`src/rtl/obs_l4_submul_scheduler.sv`:
```
// rtl/obs_l4_submul_scheduler.sv - OBS-split 24x24 GF(2) multiply sequencer around one shared 12x12 sub-multiplier
// Half-products are collected by tag and recombined by overlap_module_24bit.

module overlap_module_24bit (
  input  logic [22:0] in1,
  input  logic [22:0] in2,
  input  logic [22:0] in3,
  input  logic [22:0] in4,
  output logic [46:0] p
);
  // Even terms interleave Ae*Be with the x^2-shifted Ao*Bo; odd terms are the two cross products.
  always_comb begin
    p = '0;
    p[0]  = in1[0];
    p[46] = in4[22];
    for (int i = 1; i < 23; i++) begin
      p[2*i] = in1[i] ^ in4[i-1];
    end
    for (int i = 0; i < 23; i++) begin
      p[2*i+1] = in2[i] ^ in3[i];
    end
  end
endmodule

module obs_l4_submul_scheduler #(
  parameter int N   = 24,
  parameter int TMO = 255
) (
  input  logic         clk,
  input  logic         rst_n,
  input  logic         in_valid,
  output logic         in_ready,
  input  logic [N-1:0] a_in,
  input  logic [N-1:0] b_in,
  output logic         sm_req_valid,
  input  logic         sm_req_ready,
  output logic [11:0]  sm_a,
  output logic [11:0]  sm_b,
  output logic [1:0]   sm_tag,
  input  logic         sm_rsp_valid,
  input  logic [1:0]   sm_rsp_tag,
  input  logic [22:0]  sm_rsp_data,
  output logic         out_valid,
  input  logic         out_ready,
  output logic [46:0]  p_out,
  output logic         busy,
  output logic         err_dup,
  output logic         err_tmo
);
  localparam int TW = (TMO > 0) ? $clog2(TMO + 1) : 1;

  typedef enum logic [1:0] {S_IDLE, S_ISSUE, S_WAIT, S_DONE} state_t;
  state_t state, state_nxt;

  logic [11:0]       ae, ao, be, bo;
  logic [11:0]       ae_in, ao_in, be_in, bo_in;
  logic [1:0]        ic, ic_inc;
  logic [3:0]        got, got_nxt;
  logic [3:0][22:0]  r, r_nxt;
  logic [TW-1:0]     wd;
  logic [46:0]       p_comb;
  logic              accept, req_hs, last_hs, rsp_take, all_got, wd_fire;

  always_comb begin
    for (int i = 0; i < 12; i++) begin
      ae_in[i] = a_in[2*i];
      ao_in[i] = a_in[2*i+1];
      be_in[i] = b_in[2*i];
      bo_in[i] = b_in[2*i+1];
    end
  end

  assign accept   = in_valid && (state == S_IDLE);
  assign req_hs   = sm_req_valid && sm_req_ready;
  assign last_hs  = req_hs && (ic == 2'd3);
  assign ic_inc   = ic + 2'd1;
  assign rsp_take = sm_rsp_valid && (state == S_ISSUE || state == S_WAIT) && !got[sm_rsp_tag];

  // Fold the same-cycle response in so the product can be registered on the edge that completes it.
  always_comb begin
    r_nxt   = r;
    got_nxt = got;
    if (rsp_take) begin
      r_nxt[sm_rsp_tag]   = sm_rsp_data;
      got_nxt[sm_rsp_tag] = 1'b1;
    end
  end

  assign all_got = &got_nxt;
  assign wd_fire = (TMO != 0) && (state == S_WAIT) && !sm_rsp_valid && (wd == TW'(TMO - 1));

  overlap_module_24bit u_comb (
    .in1 (r_nxt[0]),
    .in2 (r_nxt[1]),
    .in3 (r_nxt[2]),
    .in4 (r_nxt[3]),
    .p   (p_comb)
  );

  always_ff @(posedge clk) begin
    if (!rst_n) state <= S_IDLE;
    else        state <= state_nxt;
  end

  always_comb begin
    state_nxt = state;
    case (state)
      S_IDLE:  if (accept) state_nxt = S_ISSUE;
      S_ISSUE: if (last_hs) state_nxt = all_got ? S_DONE : S_WAIT;
      S_WAIT: begin
        if (all_got)      state_nxt = S_DONE;
        else if (wd_fire) state_nxt = S_IDLE;
      end
      S_DONE:  if (out_ready) state_nxt = S_IDLE;
      default: state_nxt = S_IDLE;
    endcase
  end

  assign in_ready  = (state == S_IDLE);
  assign busy      = (state != S_IDLE);
  assign out_valid = (state == S_DONE);
  assign sm_tag    = ic;

  always_ff @(posedge clk) begin
    if (!rst_n) begin
      ae           <= '0;
      ao           <= '0;
      be           <= '0;
      bo           <= '0;
      ic           <= '0;
      sm_req_valid <= 1'b0;
      sm_a         <= '0;
      sm_b         <= '0;
      got          <= '0;
      r            <= '0;
      wd           <= '0;
      p_out        <= '0;
      err_dup      <= 1'b0;
      err_tmo      <= 1'b0;
    end else begin
      r   <= r_nxt;
      got <= got_nxt;
      if (sm_rsp_valid && !rsp_take) err_dup <= 1'b1;
      if (wd_fire)                   err_tmo <= 1'b1;
      wd <= (state == S_WAIT && !sm_rsp_valid) ? wd + TW'(1) : '0;
      if (accept) begin
        ae           <= ae_in;
        ao           <= ao_in;
        be           <= be_in;
        bo           <= bo_in;
        ic           <= 2'd0;
        got          <= 4'd0;
        sm_req_valid <= 1'b1;
        sm_a         <= ae_in;
        sm_b         <= be_in;
      end else if (req_hs) begin
        // Tag bit 1 selects the odd A half, tag bit 0 the odd B half.
        if (ic == 2'd3) begin
          sm_req_valid <= 1'b0;
        end else begin
          ic   <= ic_inc;
          sm_a <= ic_inc[1] ? ao : ae;
          sm_b <= ic_inc[0] ? bo : be;
        end
      end
      if (state_nxt == S_DONE && state != S_DONE) p_out <= p_comb;
    end
  end
endmodule

```
`config.mk`:
```
export PLATFORM = asap7
export DESIGN_NAME = obs_l4_submul_scheduler
export DESIGN_NICKNAME = d
export VERILOG_FILES = /design/src/rtl/obs_l4_submul_scheduler.sv
export SDC_FILE = /design/constraint.sdc
export NUM_CORES = 1
export LEC_CHECK = 0
export BUFFER_PORTS_ARGS = -buffer_cell BUFx4_ASAP7_75t_R
export CAP_MARGIN = 40
export CORE_MARGIN = 3
export CORE_UTILIZATION = 63
export CORNER = TC
export CTS_CLUSTER_DIAMETER = 40
export CTS_CLUSTER_SIZE = 10
export DETAILED_ROUTE_END_ITERATION = 10
export GPL_ROUTABILITY_DRIVEN = 1
export PLACE_DENSITY = 0.94
export SYNTH_ARGS = -nofsm -noshare
export SYNTH_HDL_FRONTEND = slang
export SYNTH_SLANG_ARGS = --single-unit
```
`constraint.sdc`:
```
# times in ps, capacitances in fF
create_clock -name clk -period 790 [get_ports clk]
set_input_delay 158 -clock clk [delete_from_list [all_inputs] [get_ports clk]]
set_output_delay 158 -clock clk [all_outputs]
set_load 2 [all_outputs]
```
==> results of run 1 <==
-- per-stage QoR --
| step | area, um2 | hold WS [ps] |
|---|---|---|
| detailed placement | 175 | 54.3 |
| global route | 180 | 54.9 |
| CTS | 180 | 54.4 |
| floorplan | 163 | 52.3 |
| finish | 180 | 53.8 |
| global placement | 175 | 53.8 |
-- sequential cells by signal, summed over array words and instances (netlist names), 2 cells and up --
register / flops
sm_tag: 2
state: 2
got: 4
r: 92
sm_a: 12
ao: 12
sm_b: 12
p_out: 47
ae: 12
bo: 12
be: 12
wd: 8
-- routing by layer --
| metal | track usage | wire [um] |
|---|---|---|
| M7 | 0 | 0 |
| M3 | 0.160 | 1600 |
| M2 | 0.183 | 1190 |
| M5 | 0.0276 | 209 |
| M6 | 0 | 0 |
| M4 | 0.0386 | 530 |
-- logic make-up (layout without fill, tap and decap cells) --
family,after synthesis,after routing,share of synthesized area
flip-flops,230,230,0.412
AND/OR/NAND/NOR,311,311,0.170
AO/OA/AOI/OAI,420,420,0.283
XOR/XNOR,50,50,0.0495
buffers and inverters,233,331,0.0857
-- layout by cell type (no fill, tap or decap), types with 22 or more instances in the layout --
cell type / netlist / routed
OR3x1: 29 / 29
INVx1: 137 / 137
OA211x2: 143 / 143
DFFHQNx1: 230 / 230
NOR2x1: 79 / 79
NAND2x1: 103 / 103
OA21x2: 101 / 101
AO21x1: 120 / 120
AND2x2: 44 / 44
AOI221x1: 23 / 23
BUFx4: 0 / 160
AND3x1: 37 / 37
BUFx8: 0 / 24
AO21x2: 22 / 22
XNOR2x2: 44 / 44
-- worst min path at each step --
stage | slack (ps) | endpoint | start
6_report | 54 | err_tmo | err_tmo
3_5_place_dp | 54 | err_tmo | err_tmo
2_1_floorplan | 52 | err_tmo | err_tmo
5_1_grt | 55 | err_tmo | err_tmo
3_3_place_gp | 54 | err_tmo | err_tmo
4_1_cts | 54 | err_tmo | err_tmo
-- worst max-delay path, delay by kind of cell (launching register included) --
family,cells,cell delay (ps)
buf+inv,2,135
flops,1,101
-- power by group through the flow --
stage          sequential [uW]  combinational [uW]  clock [uW]
2_1_floorplan              380                74.6           0
4_1_cts                    370                99.0         219
6_report                   370                98.9         218
5_1_grt                    370                 103         230
3_3_place_gp               381                97.1           0
3_5_place_dp               381                98.5           0
-- cell type report --
type	count	area (um2)
sequential	230	67.1
tap	116	3.38
timing repair buffer	167	17.4
multi-input combinational	781	81.7
clock buffer	27	4.51
fill	1173	71.2
inverter	137	5.99
==> flow_summary.toml, run 1 <==
[status]
run_status = "complete, but fails checks"
violations = "slew limit"

[power_and_ir_drop]
clock_network_fraction_of_design_power = 0.318
static-leakage-power_uw = 0.179
cellPowerDensity_mw_per_mm2 = 3820
max-vdd-ir-drop_v = 0.00240
netSwitchingPower_uw = 163
power.share.switching = 0.237
design_power_total_uw = 688
power_report.internal_total_uw = 524
seqPwrFrac = 0.538
share_comb_of_total_power = 0.144

[timing]
worstMarginPinSlew_ps = 336
setup_tns_ps = 0
report.final.hold_viol_count = 0
fraction_of_the_cycle_the_final_worst_path_needs = 0.628
timing.final.setup_violations = 0
timing.final.ws_setup_ps = 294
period_needed_ps = 496
slew_viol_final = 38
fin_worst_skew_ps = 7.17
maxClockFrequency_mhz = 2020
grt_setup_unrepaired = "no"
timing.max_slew.rel_slack = -0.0487

[grt]
first_global_vias = 10300
wire_length_of_the_first_global_routing_pass_um = 5410
overflow = 0
groute.usage.overall = 0.0837
pin_count_of_the_biggest_net_entering_global_routing = 151

[synthesis]
post-synth-top-count-cell = "DFFHQNx1"
synth-seq-cells = 230
synth_top_cell_by_area = "DFFHQNx1"
yosysSeqAreaShare = 0.412
synth.area.top_cells = "DFFHQNx1 (41%), OA211x2 (10%), AO21x1 (6.5%), OA21x2 (6.3%), NAND2x1 (5.5%)"
synth-async-reset-ratio = 0
synth_area_um2 = 163
synthesis.yosys.warnings = 1
top_post_synthesis_cells_by_count = "DFFHQNx1 (230), OA211x2 (143), INVx1 (137), AO21x1 (120), NAND2x1 (103)"
synth_fp_nets = 1323
syn_avg_cell_area_um2 = 0.131
synth_largest_type_area_fraction = 0.412
synth-main-ff-cell = "DFFHQNx1"
synthesis.instances = 1244
synthDistinctLibCells = 35

[critical_path]
critical_path_class = "flip-flop to output pin"
worst_ep_required_time_ps = 632
critical_path_launch_point = "sm_tag[0]"
critical_path.slowest_cell = "DFFHQNx1"
critical_path.endpoint = "sm_tag[0]"
r2r_cells = 7
r2r_end = "p_out[31]"
reg2reg_from = "state[1]"
capturing_element_type_of_the_critical_path = "output pin"
reg2reg_setup_slack_ps = 312
critPathArrivalTime_ps = 338
start_kind = "flip-flop"
cp_slowest_stage_delay_ps = 101
crit_path_max_fanout = 17
critical_path_cell_by_cell = "INVx1 -> BUFx4"

[clock_tree]
clock_path_buffers = 3
htreeDepth = 1
worst_skew_pair.late_latency_ps = 97
cts-root-buf = "BUFx4"
cts-hold-fix-buffers = 0
post-cts-setup-buffers = 0
clock_sinks = 230
clkSlewWorstSetupHoldPaths_ps = 16
cts_tree = "done"
cts-buffers-inserted = 26
post_cts_resize_count = 0

[routing]
final_antenna_net_count = 0
routed_wirelength_um = 3530
drt_drc_violations_left = 0
initialDrtViolationCount = 270
drt-pass1-iter-count = 4
number_of_vias_after_detailed_routing = 11300
wl_per_cell_um = 2.42
post_drt_via_cell_ratio = 7.75

[hold_path]
hold_wc_path_type = "flip-flop to flip-flop"
cells_on_worst_hold_path = 1

[cells_and_area]
finish.utilization = 0.717
area_growth_syn_to_layout_pct = 10.6
final_layout_size_suffix_gt1_frac = 0.420
nNetsFinal = 1422
final_cell_count_no_fill = 1458
antenna_cells_inserted = 0

[floorplanning]
core_region_area_um2 = 251
start_util = 0.648
die_width_um = 22.1
die-height_um = 22.1
fp-row-count = 58
io_pins = 158
design.die.area_um2 = 487

[placement]
place_inst = 1431
dp_worst_setup_slack_ps = 245
placement.io_buffers = 157
gpl.final_weighted_congestion = 0.542
dpl.hpwl_um = 2470

[job]
max_cap_violations = 0
(Power assumes the default switching activity.)
==> run 2: changes to the inputs <==
--- a/config.mk
+++ b/config.mk
@@ -8,13 +8,13 @@
 export BUFFER_PORTS_ARGS = -buffer_cell BUFx4_ASAP7_75t_R
 export CAP_MARGIN = 40
 export CORE_MARGIN = 3
-export CORE_UTILIZATION = 63
+export CORE_UTILIZATION = 53
 export CORNER = TC
 export CTS_CLUSTER_DIAMETER = 40
 export CTS_CLUSTER_SIZE = 10
 export DETAILED_ROUTE_END_ITERATION = 10
 export GPL_ROUTABILITY_DRIVEN = 1
-export PLACE_DENSITY = 0.94
+export PLACE_DENSITY = 0.85
 export SYNTH_ARGS = -nofsm -noshare
 export SYNTH_HDL_FRONTEND = slang
 export SYNTH_SLANG_ARGS = --single-unit
==> constraint.sdc (replaced) <==
# times in ps, capacitances in fF
create_clock -name clk -period 430 [get_ports clk]
set_input_delay 86 -clock clk [delete_from_list [all_inputs] [get_ports clk]]
set_output_delay 86 -clock clk [all_outputs]
set_load 2 [all_outputs]
==> flow_summary.toml, run 2 (same netlist as run 1, synthesis figures left out) <==
[timing]
worstMarginPinSlew_ps = 187
fin_worst_skew_ps = 7.75
report.final.hold_viol_count = 0
grt_setup_unrepaired = "no"
timing.max_slew.rel_slack = 0.417
maxClockFrequency_mhz = 2550
slew_viol_final = 0
fraction_of_the_cycle_the_final_worst_path_needs = 0.912
timing.final.setup_violations = 0
period_needed_ps = 392
setup_tns_ps = 0

[floorplanning]
die_width_um = 23.5
io_pins = 158
die-height_um = 23.5
design.die.area_um2 = 553
start_util = 0.548
fp-row-count = 63
core_region_area_um2 = 297

[cells_and_area]
area_growth_syn_to_layout_pct = 12.0
top_regs = "r x92, p_out x47"
max_flop_register = "r"
layout.cells.most_common_list = "DFFHQNx1 (230), BUFx4 (160), OA211x2 (143), INVx1 (137), AO21x1 (120)"
fin_area_um2 = 182
final_layout_size_suffix_gt1_frac = 0.428
final_cell_count_no_fill = 1486
mostFrequentLayoutCell = "DFFHQNx1"
antenna_cells_inserted = 0
largest_reg_flops = 92
nNetsFinal = 1440

[critical_path]
critPathArrivalTime_ps = 306
start_kind = "flip-flop"
capturing_element_type_of_the_critical_path = "output pin"
reg2reg_from = "state[0]"
critical_path.slowest_cell = "DFFHQNx1"
critical_path_class = "flip-flop to output pin"
critical_path_cell_by_cell = "INVx1 -> BUFx4"
r2r_cells = 8
reg2reg_setup_slack_ps = 46
r2r_end = "p_out[18]"
crit_path_max_fanout = 15
worst_ep_required_time_ps = 344
cp_slowest_stage_delay_ps = 80

[routing]
wl_per_cell_um = 2.43
routed_wirelength_um = 3610
initialDrtViolationCount = 294
number_of_vias_after_detailed_routing = 11400
post_drt_via_cell_ratio = 7.66
drt-pass1-iter-count = 4
drt_drc_violations_left = 0
final_antenna_net_count = 0

[grt]
overflow = 0
first_global_vias = 10300
pin_count_of_the_biggest_net_entering_global_routing = 86
groute.usage.overall = 0.0748
wire_length_of_the_first_global_routing_pass_um = 5500

[power_and_ir_drop]
power_report.internal_total_uw = 965
clock_network_fraction_of_design_power = 0.318
max-vdd-ir-drop_v = 0.00239
share_comb_of_total_power = 0.146
design_power_total_uw = 1270
static-leakage-power_uw = 0.183
power.share.switching = 0.238
netSwitchingPower_uw = 302
seqPwrFrac = 0.536
cellPowerDensity_mw_per_mm2 = 6950

[placement]
gpl.final_weighted_congestion = 0.545
dpl.hpwl_um = 2530
placement.io_buffers = 157
post_dp_cell_area_um2 = 178
place_inst = 1459

[hold_path]
hold_wc_path_type = "input pin to flip-flop"
end_point_of_the_most_critical_hold_path = "state[0]"
cells_on_worst_hold_path = 3
min_from = "out_ready"

[clock_tree]
post_cts_resize_count = 0
cts-buffers-inserted = 26
worst_skew_pair.late_latency_ps = 98
cts_tree = "done"
cts-hold-fix-buffers = 0
cts-root-buf = "BUFx4"
clock_sinks = 230
clkSlewWorstSetupHoldPaths_ps = 16
post-cts-setup-buffers = 0
htreeDepth = 1
clock_path_buffers = 3

[job]
max_cap_violations = 0

[status]
run_status = "completed"
## run 2: worst max path at each step
stage / from / endpoint / slack [ps] / depth (start not counted)
after floorplan: state[1] / p_out[30] / 72 / 11
after global placement: sm_rsp_valid / p_out[14] / 28 / 9
after detailed placement: sm_rsp_valid / p_out[6] / 23 / 9
after CTS: sm_tag[0] / sm_tag[0] / 36 / 2
after global routing: sm_tag[0] / sm_tag[0] / 19 / 2
final: sm_tag[0] / sm_tag[0] / 38 / 2
## run 2: power by group through the flow
stage	registers, uW	logic (uW)	clock network [uW]
global route	679	193	428
global placement	699	183	0
finish	679	185	402
detailed placement	699	185	0
floorplan	698	137	0
CTS	680	186	406
## run 2: cell type report
class,instances,area [um2]
Clock buffer,27,4.51
Fill cell,1472,114
Inverter,137,5.99
Multi-Input combinational cell,781,81.7
Sequential cell,230,67.1
Tap cell,126,3.67
Timing Repair Buffer,185,19.3
## run 2: per-stage QoR
| step | hold slack, ps | util | worst slack [ps] |
|---|---|---|---|
| detailed placement | 56.3 | 0.599 | 23.5 |
| global placement | 55.7 | 0.597 | 28.1 |
| floorplan | 52.3 | - | 71.6 |
| finish | 23.0 | 0.614 | 37.8 |
| global route | 16.6 | 0.614 | 18.8 |
| CTS | 19.7 | 0.614 | 36.2 |
## run 2: per-layer routing
metal / wire length, um / global-route usage
M4: 419 / 0.0316
M5: 160 / 0.0207
M2: 1310 / 0.162
M7: 0 / 0
M6: 0 / 0
M3: 1720 / 0.149
## run 2: worst max-delay path, delay by kind of cell (launching register included)
family   cells  cell delay, ps
buf+inv      2             124
flops        1              80
==> run 3: changes to the inputs <==
==> constraint.sdc (replaced) <==
# times in ps, capacitances in fF
create_clock -name clk -period 430 [get_ports clk]
set_input_delay 0 -clock clk [delete_from_list [all_inputs] [get_ports clk]]
set_output_delay 0 -clock clk [all_outputs]
set_load 2 [all_outputs]
==> flow_summary.toml, run 3 (same netlist as run 1, synthesis figures left out) <==
[timing]
period_needed_ps = 405
worstMarginPinSlew_ps = 251
fraction_of_the_cycle_the_final_worst_path_needs = 0.943
setup_tns_ps = 0
report.final.hold_viol_count = 0
fin_worst_skew_ps = 7.66
timing.final.ws_setup_ps = 24.6
slew_viol_final = 0
grt_setup_unrepaired = "no"
maxClockFrequency_mhz = 2470
timing.max_slew.rel_slack = 0.215
timing.final.setup_violations = 0

[critical_path]
critical_path_class = "flip-flop to flip-flop"
reg2reg_setup_slack_ps = 25
critical_path.top_delay_family = "compound AO/OA/AOI/OAI gates"
capturing_element_type_of_the_critical_path = "flip-flop"
r2r_cells = 8
worst_ep_required_time_ps = 519
crit_path_max_fanout = 24
critical_path_launch_point = "state[0]"
reg2reg_from = "state[0]"
critical_path.endpoint = "p_out[9]"
critical_path_cell_by_cell = "XNOR2x1 -> OR5x1 -> BUFx2 -> NAND2x2 -> AND4x2 -> OAI22x1 -> OA211x2 -> AO21x2"
critPathArrivalTime_ps = 495
cp_num_cells = 8
r2r_end = "p_out[9]"
cp_num_buf_inv = 1
cp_slowest_stage_delay_ps = 67
critical_path.slowest_cell = "DFFHQNx1"
start_kind = "flip-flop"

[placement]
dp_worst_setup_slack_ps = 50.3
post_dp_cell_area_um2 = 177
dpl.hpwl_um = 2500
placement.io_buffers = 157
place_inst = 1454
gpl.final_weighted_congestion = 0.547

[floorplanning]
fp-row-count = 63
die_width_um = 23.5
start_util = 0.548
io_pins = 158
design.die.area_um2 = 553
die-height_um = 23.5
core_region_area_um2 = 297

[power_and_ir_drop]
static-leakage-power_uw = 0.206
cellPowerDensity_mw_per_mm2 = 6500
max-vdd-ir-drop_v = 0.00251

[clock_tree]
post-cts-setup-buffers = 0
clkSlewWorstSetupHoldPaths_ps = 16
post_cts_resize_count = 0
cts-buffers-inserted = 26
cts-hold-fix-buffers = 297
htreeDepth = 1
clock_sinks = 230
cts-root-buf = "BUFx4"
clock_path_buffers = 3
worst_skew_pair.late_latency_ps = 98
cts_tree = "done"

[cells_and_area]
final_layout_size_suffix_gt1_frac = 0.534
nNetsFinal = 1748
antenna_cells_inserted = 0
fill_cells = 1209
area_growth_syn_to_layout_pct = 25.6
max_flop_register = "r"
fin_area_um2 = 204
final_cell_count_no_fill = 1794
multiInputGateArea_um2 = 81.7
seqCellArea_um2 = 67.1
largest_reg_flops = 92
mostFrequentLayoutCell = "BUFx2"
top_regs = "r x92, p_out x47"
layout.cells.most_common_list = "BUFx2 (313), DFFHQNx1 (230), BUFx4 (160), OA211x2 (143), INVx1 (137)"

[hold_path]
hold_wc_path_type = "input pin to flip-flop"

[routing]
drt-pass1-iter-count = 4
number_of_vias_after_detailed_routing = 13100
final_antenna_net_count = 0
post_drt_via_cell_ratio = 7.29
drt_drc_violations_left = 0
initialDrtViolationCount = 273
wl_per_cell_um = 2.36
routed_wirelength_um = 4230

[job]
max_cap_violations = 0

[status]
run_status = "completed"

[grt]
pin_count_of_the_biggest_net_entering_global_routing = 102
wire_length_of_the_first_global_routing_pass_um = 6370
overflow = 0
groute.usage.overall = 0.0866
first_global_vias = 12100
## run 3: changes by cell type in the layout (fill, tap and decap cells not counted), sizes merged
cell / before / now
BUF: 212 / 520
## run 3: area by class of cell
class / instances / share of cell area
Clock buffer: 27 / 0.0220
Inverter: 137 / 0.0293
Multi-Input combinational cell: 781 / 0.400
Sequential cell: 230 / 0.328
Tap cell: 126 / 0.0180
Timing Repair Buffer: 493 / 0.203
## run 3: metrics by stage
stage                util  power, uW  hold WS, ps
CTS                 0.685       1320        -8.39
finish              0.689       1330         3.29
floorplan               -        834         13.2
global placement    0.595        880         40.8
global route        0.689       1360       -0.215
detailed placement  0.597        883         40.9
## run 3: tightest hold or removal path, stage by stage
cell and delay (ps):
BUFx2 16, BUFx4 24, BUFx2 18, OA21x2 22, BUFx2 19, OA21x2 16
## run 3: power by group
group	switching [uW]	internal [uW]	total, uW	leakage (uW)
Combinational	105	136	241	0.149
Sequential	14.5	665	680	0.0510
Clock	206	200	406	0.00609
## run 3: worst min path at each step
stage               from        to  cells past startpoint
2_1_floorplan  out_ready  state[0]                      2
3_3_place_gp   out_ready  state[0]                      3
3_5_place_dp   out_ready  state[0]                      3
4_1_cts         b_in[15]     bo[7]                      5
5_1_grt         b_in[12]   sm_b[6]                      6
6_report         b_in[8]   sm_b[4]                      6
## run 3: layer usage
metal  global-route usage  vias up  wire length [um]
M7                      0        -                 3
M6                      0        2                 3
M5                 0.0196        2               167
M4                 0.0269      146               523
M3                  0.189      970              2160
M2                  0.181     6916              1370
M1                      -     5048                 -
